--- config.mk ---
export PLATFORM = asap7
export DESIGN_NAME = switch_arbiter
export DESIGN_NICKNAME = d
export VERILOG_FILES = /design/src/rtl/noc_pkg.sv /design/src/rtl/rr_arbiter5.sv /design/src/rtl/switch_arbiter.sv
export SDC_FILE = /design/constraint.sdc
export NUM_CORES = 1
export LEC_CHECK = 0
export ABC_CLOCK_PERIOD_IN_PS = 792
export BUFFER_PORTS_ARGS = -buffer_cell BUFx2_ASAP7_75t_R
export CAP_MARGIN = 20
export CORE_MARGIN = 1
export CORE_UTILIZATION = 62
export CORNER = WC
export CTS_CLUSTER_SIZE = 28
export DETAILED_ROUTE_END_ITERATION = 7
export PLACE_DENSITY_LB_ADDON = 0.08
export SKIP_CTS_REPAIR_TIMING = 1
export SLEW_MARGIN = 20
export SYNTH_ARGS = -nofsm -noshare
export SYNTH_HDL_FRONTEND = slang
export SYNTH_SLANG_ARGS = --single-unit
--- constraint.sdc ---
# times in ps, capacitances in fF
create_clock -name clk -period 792 [get_ports clk]
set_clock_uncertainty 5 [all_clocks]
set_input_delay 118.8 -clock clk [delete_from_list [all_inputs] [get_ports clk]]
set_output_delay 118.8 -clock clk [all_outputs]
set_load 2 [all_outputs]
--- src/rtl/noc_pkg.sv ---
`default_nettype none
// ============================================================================
// Module      : noc_pkg
// Description : Shared constants and port-index helpers for the five-port
//               router switch allocator.
// Revision    : 1.0 - initial release
// ============================================================================
package noc_pkg;

    localparam int NPORT     = 5;
    localparam int BUF_DEPTH = 4;

    localparam logic [2:0] PORT_NONE  = 3'd0;
    localparam logic [2:0] PORT_LOCAL = 3'd5;

    // Advance a port index by one, wrapping 5 back to 1.
    function automatic logic [2:0] port_inc(input logic [2:0] p);
        return (p >= PORT_LOCAL) ? 3'd1 : p + 3'd1;
    endfunction

endpackage : noc_pkg
`default_nettype wire

--- src/rtl/rr_arbiter5.sv ---
`default_nettype none
// ============================================================================
// Module      : rr_arbiter5
// Description : Combinational five-request round-robin picker. Scans the
//               request vector starting at ptr (1-based) and wraps 5 -> 1.
//               req[0] is input 1, ..., req[4] is input 5.
// Revision    : 1.0 - initial release
// ============================================================================
module rr_arbiter5
    import noc_pkg::*;
(
    input  logic [4:0] req,
    input  logic [2:0] ptr,
    output logic [2:0] winner,
    output logic       valid
);

    logic [7:0] w_req_pad;
    logic [3:0] w_idx;

    // Pad so every 3-bit index is in range; indices 5..7 never request.
    assign w_req_pad = {3'b000, req};

    // First requester found scanning ptr, ptr+1, ... with wrap.
    always_comb begin
        winner = PORT_NONE;
        valid  = 1'b0;
        w_idx  = 4'd0;
        for (int k = 0; k < NPORT; k++) begin
            w_idx = {1'b0, ptr} + 4'(k) - 4'd1;
            if (w_idx >= 4'(NPORT)) begin
                w_idx = w_idx - 4'(NPORT);
            end
            if (!valid && (w_idx < 4'(NPORT)) && w_req_pad[w_idx[2:0]]) begin
                valid  = 1'b1;
                winner = w_idx[2:0] + 3'd1;
            end
        end
    end

endmodule : rr_arbiter5
`default_nettype wire

--- src/rtl/switch_arbiter.sv ---
`default_nettype none
// ============================================================================
// Module      : switch_arbiter
// Description : Round-robin switch allocator for the five-port router.
//               Per-output priority pointers, credit counters on the four
//               inter-router outputs, registered one-cycle grants and
//               per-output crossbar selects.
// Revision    : 1.0 - initial release
// ============================================================================
module switch_arbiter
    import noc_pkg::*;
#(
    parameter int DEPTH = BUF_DEPTH,
    parameter int PW    = 3
) (
    input  logic          clk,
    input  logic          RST,
    input  logic [PW-1:0] targ1,
    input  logic [PW-1:0] targ2,
    input  logic [PW-1:0] targ3,
    input  logic [PW-1:0] targ4,
    input  logic [PW-1:0] targ5,
    input  logic          cred1,
    input  logic          cred2,
    input  logic          cred3,
    input  logic          cred4,
    output logic          grant1,
    output logic          grant2,
    output logic          grant3,
    output logic          grant4,
    output logic          grant5,
    output logic [PW-1:0] sel1,
    output logic [PW-1:0] sel2,
    output logic [PW-1:0] sel3,
    output logic [PW-1:0] sel4,
    output logic [PW-1:0] sel5
);

    localparam int         c_NCRED = NPORT - 1;
    localparam logic [2:0] c_DEPTH = 3'(DEPTH);

    // Registered state and next-state values
    logic [NPORT-1:0] grant_q, grant_d;
    logic [PW-1:0]    sel_q   [NPORT];
    logic [PW-1:0]    sel_d   [NPORT];
    logic [2:0]       ptr_q   [NPORT];
    logic [2:0]       ptr_d   [NPORT];
    logic [2:0]       count_q [c_NCRED];
    logic [2:0]       count_d [c_NCRED];

    // Combinational helpers
    logic [PW-1:0]      w_targ [NPORT];
    logic [NPORT-1:0]   w_req  [NPORT];
    logic [2:0]         w_win  [NPORT];
    logic [NPORT-1:0]   w_vld;
    logic [NPORT-1:0]   w_gnt_out;
    logic [c_NCRED-1:0] w_cred;
    logic [c_NCRED-1:0] w_cred_eff;

    assign w_targ[0] = targ1;
    assign w_targ[1] = targ2;
    assign w_targ[2] = targ3;
    assign w_targ[3] = targ4;
    assign w_targ[4] = targ5;
    assign w_cred    = {cred4, cred3, cred2, cred1};

    // Request decode: input i asks for output j unless it holds a grant
    // right now (its targ may still be stale during the grant cycle).
    always_comb begin
        for (int j = 0; j < NPORT; j++) begin
            w_req[j] = '0;
            for (int i = 0; i < NPORT; i++) begin
                w_req[j][i] = (w_targ[i] == PW'(j + 1)) && !grant_q[i];
            end
        end
    end

    // One round-robin picker per output port
    for (genvar j = 0; j < NPORT; j++) begin : g_arb
        rr_arbiter5 u_rr (
            .req    (w_req[j]),
            .ptr    (ptr_q[j]),
            .winner (w_win[j]),
            .valid  (w_vld[j])
        );
    end

    // Credit gate: inter-router outputs grant only with a free downstream
    // slot as seen by the registered count; local ejection is never limited.
    always_comb begin
        w_gnt_out = '0;
        for (int j = 0; j < c_NCRED; j++) begin
            w_gnt_out[j] = w_vld[j] && (count_q[j] < c_DEPTH);
        end
        w_gnt_out[NPORT-1] = w_vld[NPORT-1];
    end

    // Next grants, selects and pointers from the gated winners
    always_comb begin
        grant_d = '0;
        for (int j = 0; j < NPORT; j++) begin
            sel_d[j] = '0;
            ptr_d[j] = ptr_q[j];
            if (w_gnt_out[j]) begin
                sel_d[j] = PW'(w_win[j]);
                ptr_d[j] = port_inc(w_win[j]);
                for (int i = 0; i < NPORT; i++) begin
                    if (w_win[j] == 3'(i + 1)) begin
                        grant_d[i] = 1'b1;
                    end
                end
            end
        end
    end

    // Credit counters: +1 per grant, -1 per credit unless already empty
    always_comb begin
        for (int j = 0; j < c_NCRED; j++) begin
            w_cred_eff[j] = w_cred[j] && (count_q[j] != 3'd0);
            count_d[j]    = count_q[j] + {2'b00, w_gnt_out[j]}
                                       - {2'b00, w_cred_eff[j]};
        end
    end

    // State registers with synchronous reset
    always_ff @(posedge clk) begin
        if (RST) begin
            grant_q <= '0;
            for (int j = 0; j < NPORT; j++) begin
                sel_q[j] <= '0;
                ptr_q[j] <= 3'd1;
            end
            for (int j = 0; j < c_NCRED; j++) begin
                count_q[j] <= 3'd0;
            end
        end else begin
            grant_q <= grant_d;
            for (int j = 0; j < NPORT; j++) begin
                sel_q[j] <= sel_d[j];
                ptr_q[j] <= ptr_d[j];
            end
            for (int j = 0; j < c_NCRED; j++) begin
                count_q[j] <= count_d[j];
            end
        end
    end

    assign grant1 = grant_q[0];
    assign grant2 = grant_q[1];
    assign grant3 = grant_q[2];
    assign grant4 = grant_q[3];
    assign grant5 = grant_q[4];
    assign sel1   = sel_q[0];
    assign sel2   = sel_q[1];
    assign sel3   = sel_q[2];
    assign sel4   = sel_q[3];
    assign sel5   = sel_q[4];

endmodule : switch_arbiter
`default_nettype wire

==> impl_metrics.tcl, run 1 <==
set metrics [dict create \
    status "complete, no violations" \
    finalSetupViolCount 0 \
    htreeDepth 2 \
    path_clk_slew_ps 50 \
    worst_ep_arrival_time_ps 836 \
    initial_utilization_pct 62.7 \
    yosysMostFrequentCell "AND2x2" \
    clk_latency_ps 91 \
    finalHoldViolations 0 \
    top_layer "M5" \
    rsz0062_at_grt "no" \
    numCtsBuffers 5 \
    cp_data_required_time_ps 863 \
    drv_slew 0 \
    rows 47 \
    hp-class "input pin to flip-flop" \
    grt_pass1_wl_mm 3.92 \
    startpoint_type "flip-flop" \
    grt_overflow 0 \
    maxCapViolCount 0 \
    dr.pass1.iters 4 \
    tightest_slew_ps 177 \
    ant_nets 0 \
    m2Wirelength_um 885 \
    synth_common_cells "AND2x2, INVx1, NAND2x1, OA21x2" \
    synth_top_flop_cell "DFFHQNx1" \
    maxSlewHeadroom_pct 44.6 \
    cp_max_fo 11 \
    routedWlPerCell_um 2.52 \
    cpMaxStageDelayCell "DFFHQNx1" \
    synth.area.top_cells "DFFHQNx1, AND2x2, OA21x2" \
    grt_max_degree 23 \
    final.setup.tns_ps 0 \
    clockBufferDepth 2 \
    final_layout_size_suffix_gt1_share_pct 38.0 \
    port_buffers 40 \
    dp_hpwl_mm 1.95 \
    vias_per_cell 9.03 \
    cts_root_buf "BUFx4" \
    cpPeakStageDelay_ps 129 \
    synth_top_area_share_pct 13.5 \
    yosysTopAreaCell "DFFHQNx1" \
    total_power_uw 809 \
    drt_iter0_markers 323 \
    min_period_ps 765 \
    power_density_nw_per_um2 7660 \
    finalNetCount 932 \
    cts_tree "done" \
    ys_seq_area_share_pct 13.5 \
    track_usage_pct 13.9 \
    core_region_area_um2 162 \
    post_synth_num_cell_types 48 \
    gp_congestion 0.651 \
    ys_async_sr_fraction_pct 0 \
    min_period_over_period_pct 96.6 \
    ir_drop_uv 2460 \
    fill_cells 912 \
    fmax_ghz 1.31 \
    drt-total-wl_mm 2.53 \
    grt_pass1_vias 8005 \
    clock-sinks 47 \
    synth.ff_latch_count 47 \
    cp-end-kind "flip-flop" \
    die_width_um 14.8 \
    crit_top_cell "OA211x2" \
    leakage_uw 1.28 \
    ios 41 \
    diodes 0 \
    syn_nets 913 \
    m3_wirelength_mm 1.29 \
    crit_chain "INVx1, AND2x2, OA211x2, AOI211x1, OR2x2, NOR3x1, AO211x2, AO21x1, OA211x2, XOR2x2, AO32x1" \
    syn_area_per_cell_um2 0.114 \
    die-area_um2 219 \
    ff2ff_setup_slack_ps 27 \
    via_count 9071 \
    syn-cell-area_um2 101 \
    finish.instance_area_um2 106 \
    placement.cell_area_um2 104 \
    netlist_instances 890 \
    drc 0 \
    die_h_um 14.8 \
    crit_type "flip-flop to flip-flop" \
    yosysWarnings 3 \
    m4WireLength_um 297 \
    syn_to_final_growth_pct 4.24 \
]
==> sequential cells by signal, summed over array words and instances, names as in the netlist <==
signal,count
count_q,12
grant_q,5
ptr_q,15
sel_q,15
==> through the flow <==
step | std cells | setup slack, ps | hold WS (ps) | util [%]
finish | 1004 | 26.6 | 66.6 | 65.4
global route | 1004 | 12.4 | 66.7 | 65.4
detailed placement | 996 | 22.5 | 92.8 | 64.5
CTS | 1004 | 18.0 | 64.8 | 65.3
floorplan | 890 | 74.0 | 96.8 | -
global placement | 996 | 34.4 | 88.5 | 64.5
==> final cells by class <==
class | count | area, um^2 | area share [%]
tap | 94 | 2.74 | 2.59
multi-input combinational | 710 | 79.0 | 74.8
timing repair buffer | 76 | 5.63 | 5.32
clock inverter | 2 | 0.467 | 0.441
inverter | 69 | 3.16 | 2.99
sequential | 47 | 13.7 | 13.0
clock buffer | 6 | 0.948 | 0.897
==> worst max-delay path: cells and delay by family, from the launching register on <==
family	cells	cell delay, ps
XOR/XNOR	1	57
AO/OA/AOI/OAI	6	308
buffers and inverters	1	80
AND/OR/NAND/NOR	3	167
flip-flops	1	129
==> path summary, 6_finish.rpt <==
kind                                    from       endpoint  depth (start not counted)
worst max-delay path            ptr_q[0][11]   ptr_q[0][10]                         11
worst min-delay path                   cred3  count_q[2][2]                          3
worst max register to register  ptr_q[0][11]   ptr_q[0][10]                         11
worst min register to register   ptr_q[0][4]    ptr_q[0][4]                          1
==> report_power, final <==
group	switching, uW	internal, uW	leakage [uW]
Clock	22.5	20.7	0.0226
Combinational	349	300	1.12
Sequential	20.9	94.7	0.131
==> layer usage <==
layer  global-route usage (%)  vias to the layer above
M7                          0                        -
M6                          0                        0
M5                       2.71                        0
M4                       3.47                       73
M3                       29.2                      715
M2                       31.6                     4913
M1                          -                     3370
==> logic make-up after synthesis <==
| logic type | after synthesis | synth area share (%) |
|---|---|---|
| and+or+nand+nor | 387 | 35.9 |
| buffers and inverters | 133 | 8.53 |
| xor gates and xnor gates | 17 | 2.69 |
| AOI/OAI and AO/OA | 300 | 38.4 |
| adders and majority gates | 6 | 0.920 |
| DFF | 47 | 13.5 |
==> cell usage in the layout, fill, tap and decap left out, types with 8 or more instances in the layout <==
cell type,instances
AND2x2,80
AND3x1,45
AND4x1,26
AND5x1,18
AO211x2,8
AO21x1,48
AO221x1,19
AO32x1,24
AOI211x1,12
AOI21x1,28
AOI221x1,8
AOI22x1,10
BUFx2,70
DFFHQNx1,47
INVx1,59
INVx2,10
NAND2x1,59
NOR2x1,39
NOR3x1,10
OA211x2,24
OA21x2,54
OA31x2,18
OAI21x1,19
OR2x2,26
OR3x1,48
OR4x1,19
OR5x1,9
XNOR2x2,15
Note: power is estimated with default switching activity, not from simulation.
==> run 2, diff against run 1 <==
- ABC_CLOCK_PERIOD_IN_PS: 792 -> 900
- clock period: 792 -> 900 ps (I/O delays scaled with it)
==> impl_metrics.tcl, run 2 (synthesis gave the netlist of run 1 again) <==
set metrics [dict create \
    leakage_uw 1.25 \
    layout_commonest_cell "AND2x2" \
    busiest_layer "M2" \
    finalNetCount 913 \
    drt-total-wl_mm 2.50 \
    grt_pass1_wl_mm 3.94 \
    tightest_slew_ps 201 \
    rsz0062_at_grt "no" \
    vias_per_cell 9.17 \
    hold_start "cred3" \
    min_period_ps 799 \
    grt_max_degree 22 \
    maxCapViolCount 0 \
    maxSlewHeadroom_pct 37.1 \
    die_width_um 14.8 \
    rows 47 \
    numCtsBuffers 5 \
    gp_congestion 0.661 \
    grt_overflow 0 \
    dp_hpwl_mm 1.91 \
    port_buffers 40 \
    cts_tree "done" \
    cts_root_buf "BUFx4" \
    final_layout_size_suffix_gt1_share_pct 36.5 \
    cp_max_fo 11 \
    worst_ep_arrival_time_ps 863 \
    cp-end-kind "flip-flop" \
    grt_pass1_vias 8028 \
    ff2ff_setup_slack_ps 101 \
    dr.pass1.iters 4 \
    drc 0 \
    instances_no_fill 985 \
    drv_slew 0 \
    ant_nets 0 \
    core_region_area_um2 162 \
    path_clk_slew_ps 48 \
    use_m3_pct 29.2 \
    initial_utilization_pct 62.7 \
    crit_path_start "ptr_q[0][4]" \
    track_usage_pct 13.9 \
    finalSetupViolCount 0 \
    largest_registers "ptr_q: 15 flops, sel_q: 15 flops, count_q: 12 flops" \
    gr-usage-m4_pct 2.62 \
    final.setup.tns_ps 0 \
    via_count 9031 \
    m2_usage_pct 32.3 \
    finalHoldViolations 0 \
    clock-sinks 47 \
    drt_iter0_markers 292 \
    clockBufferDepth 2 \
    crit_type "flip-flop to flip-flop" \
    htreeDepth 2 \
    die_h_um 14.8 \
    final_cell_mix "AND2x2, INVx1, NAND2x1" \
    ir_drop_uv 2010 \
    die-area_um2 219 \
    hp-class "input pin to flip-flop" \
    syn_to_final_growth_pct 2.83 \
    cp_data_required_time_ps 965 \
    power_density_nw_per_um2 6770 \
    ios 41 \
    min_period_over_period_pct 88.7 \
    status "complete, no violations" \
    clk_latency_ps 90 \
    startpoint_type "flip-flop" \
    routedWlPerCell_um 2.54 \
    diodes 0 \
    dp_cells 977 \
    fmax_ghz 1.25 \
    final_core_util_pct 64.5 \
    r2r_start "ptr_q[0][4]" \
]
==> run 2: cell types whose count changed in the layout (fill, tap and decap cells not counted), sizes merged <==
cell,delta
BUF,-19
==> run 2: cell type report <==
| cell class | count | area (um^2) |
|---|---|---|
| Clock buffer | 6 | 0.948 |
| Clock inverter | 2 | 0.467 |
| Fill cell | 894 | 57.5 |
| Inverter | 69 | 3.13 |
| Multi-Input combinational cell | 710 | 79.0 |
| Sequential cell | 47 | 13.7 |
| Tap cell | 94 | 2.74 |
| Timing Repair Buffer | 57 | 4.23 |
==> run 2: through the flow <==
stage | worst slack, ps | total power [uW] | hold WS [ps] | instance area [um^2]
floorplan | 166 | 611 | 96.8 | 101
global placement | 108 | 654 | 100 | 103
detailed placement | 99.5 | 661 | 104 | 103
CTS | 107 | 699 | 82.4 | 104
global route | 75.7 | 731 | 78.4 | 104
finish | 101 | 705 | 84.3 | 104
==> run 2: layer usage <==
layer	share of wire, %	vias up	routed length, um
M1	-	3332	-
M2	35	4896	874
M3	51	732	1260
M4	12	71	300
M5	2.5	0	62
M6	0	0	0
M7	0	-	0
==> run 2: critical path, cell delays in order (launching register included) <==
cell      delay (ps)
DFFHQNx1         146
INVx1             82
OR5x1             84
AO32x1            48
OR4x1             86
OA211x2           65
OAI22x1           22
AOI221x1          41
AND3x2            53
OR3x1             63
NOR2x1            32
OA31x2            46
==> run 2: worst paths after layout <==
path,to,cells past startpoint
worst min-delay path,count_q[2][2],3
worst min register to register,count_q[3][1],2
worst max register to register,grant_q[2],11
worst max-delay path,grant_q[2],11
==> run 2: report_power, final <==
group	switching, uW	leakage, uW	internal, uW
Sequential	19.8	0.131	83.4
Combinational	303	1.09	260
Clock	19.4	0.0226	18.2
==> run 3, diff against run 2 <==
- CELL_PAD_IN_SITES_DETAIL_PLACEMENT: unset -> 1
- CELL_PAD_IN_SITES_GLOBAL_PLACEMENT: unset -> 2
- CORE_UTILIZATION: 62 -> 43
- RECOVER_POWER: unset -> 100
- SYNTH_HIERARCHICAL: unset -> 1
- SYNTH_MINIMUM_KEEP_SIZE: unset -> 0
==> impl_metrics.tcl, run 3 <==
set metrics [dict create \
    yosysMostFrequentCell "INVx1" \
    numCtsBuffers 5 \
    power_density_nw_per_um2 6160 \
    gp_congestion 0.572 \
    crit_path_start "ptr_q[0][3]" \
    cp_data_required_time_ps 960 \
    clk_latency_ps 87 \
    dp_hpwl_mm 2.21 \
    core_region_area_um2 248 \
    grt_max_degree 24 \
    crit_type "flip-flop to flip-flop" \
    hp-class "flip-flop to flip-flop" \
    syn_to_final_growth_pct 2.78 \
    m4WireLength_um 146 \
    port_buffers 40 \
    finalHoldViolations 0 \
    ir_drop_uv 2090 \
    cts_tree "done" \
    die_h_um 17.9 \
    largest_registers "ptr_q: 15 flops, sel_q: 15 flops, count_q: 12 flops" \
    track_usage_pct 10.3 \
    synth_top_flop_cell "DFFHQNx1" \
    total_power_uw 688 \
    yosysWarnings 39 \
    r2r_start "ptr_q[0][3]" \
    syn_nets 999 \
    final.setup.tns_ps 0 \
    vias_per_cell 8.36 \
    r2r_end "ptr_q[0][4]" \
    tightest_slew_ps 175 \
    m3_wirelength_mm 1.47 \
    ys_seq_area_share_pct 12.6 \
    post_synth_num_cell_types 46 \
    ys_async_sr_fraction_pct 0 \
    rows 58 \
    cts_root_buf "BUFx4" \
    grt_overflow 0 \
    initial_utilization_pct 43.8 \
    diodes 0 \
    final_cell_mix "INVx1, NAND2x1, AO21x1" \
    drt-total-wl_mm 2.78 \
    rsz0062_at_grt "no" \
    maxCapViolCount 0 \
    routedWlPerCell_um 2.51 \
    synth.ff_latch_count 47 \
    top_layer "M5" \
    grt_pass1_vias 8713 \
    fmax_ghz 1.18 \
    finalSetupViolCount 0 \
    drc 0 \
    cp-endpoint "ptr_q[0][4]" \
    m2Wirelength_mm 1.13 \
    cp_max_fo 13 \
    startpoint_type "flip-flop" \
    leakage_uw 1.30 \
    die-area_um2 320 \
    fill_cells 1730 \
    drv_slew 0 \
    maxSlewHeadroom_pct 45.4 \
    path_clk_slew_ps 40 \
    ios 41 \
    ff2ff_setup_slack_ps 53 \
    min_period_ps 847 \
    yosysTopAreaCell "DFFHQNx1" \
    min_period_over_period_pct 94.1 \
    final_layout_size_suffix_gt1_share_pct 31.1 \
    die_width_um 17.9 \
    syn_area_per_cell_um2 0.111 \
    cp-end-kind "flip-flop" \
    synth_common_cells "INVx1, AO21x1, AND2x2, NAND2x1, DFFHQNx1" \
    finalNetCount 1016 \
    status "complete, no violations" \
    dr.pass1.iters 4 \
    synth.area.top_cells "DFFHQNx1, AO21x1, AND2x2" \
    clockBufferDepth 2 \
    worst_ep_arrival_time_ps 907 \
    clock-sinks 47 \
    synth_top_area_share_pct 12.6 \
    layout_commonest_cell "INVx1" \
    htreeDepth 2 \
    drt_iter0_markers 167 \
    syn-cell-area_um2 109 \
    reg2reg_depth 13 \
    netlist_instances 977 \
    via_count 9284 \
    grt_pass1_wl_mm 4.40 \
    final_core_util_pct 45.0 \
    ant_nets 0 \
]
-- run 3: how the worst min path moves through the flow --
| stage | from | to | slack, ps | cells past startpoint |
|---|---|---|---|---|
| 2_1_floorplan | ptr_q[0][3] | ptr_q[0][3] | 88 | 2 |
| 3_3_place_gp | ptr_q[0][6] | ptr_q[0][6] | 91 | 2 |
| 3_5_place_dp | ptr_q[0][3] | ptr_q[0][3] | 91 | 2 |
| 4_1_cts | ptr_q[0][3] | ptr_q[0][3] | 91 | 2 |
| 5_1_grt | ptr_q[0][3] | ptr_q[0][3] | 95 | 2 |
| 6_report | ptr_q[0][3] | ptr_q[0][3] | 92 | 2 |
-- run 3: metal layers --
layer	up-vias	GRT usage [%]
M1	3590	-
M2	5287	24.3
M3	374	22.8
M4	33	0.645
M5	0	1.28
M6	0	0
M7	-	0
-- run 3: power by group --
part	switching (uW)	internal, uW
Sequential	14.6	84.5
Combinational	301	253
Clock	16.6	17.0
Total	332	354
-- run 3: cell type report --
cell class / count / area [um^2] / area share (%)
repair buffers: 73 / 5.47 / 4.90
clock inverters: 1 / 0.0729 / 0.0654
multi-input cells: 740 / 82.3 / 73.8
inverters: 127 / 5.70 / 5.11
well taps: 116 / 3.38 / 3.03
flip-flops and latches: 47 / 13.7 / 12.3
clock buffers: 6 / 0.948 / 0.850
-- run 3: cells by family after synthesis --
family,count (synthesis),synth area share [%]
AO/OA/AOI/OAI,323,38.1
XOR/XNOR,24,3.68
adder cells (fa/ha/maj),7,0.914
buffers and inverters,190,11.2
flip-flops,47,12.6
AND/OR/NAND/NOR,386,33.5
-- run 3: stage by stage --
stage	hold slack [ps]	cells	setup WS, ps	instance area (um^2)
after CTS	91.3	1110	83.4	112
after detailed placement	90.7	1103	47.7	111
final	91.9	1110	53.3	112
after floorplan	88.1	977	141	109
after global routing	95.4	1110	33.7	112
after global placement	91.3	1103	58.1	111
-- run 3: critical path, cell delays in order, from the launching register on --
cell and delay [ps]:
DFFHQNx1 87, INVx1 83, BUFx2 73, AND2x2 34, AO32x1 52, OA31x2 49
OA31x2 66, AND3x1 78, AO211x2 61, AO221x1 62, NAND3x1 32, OR3x1 57
OA211x2 66, NOR2x2 15
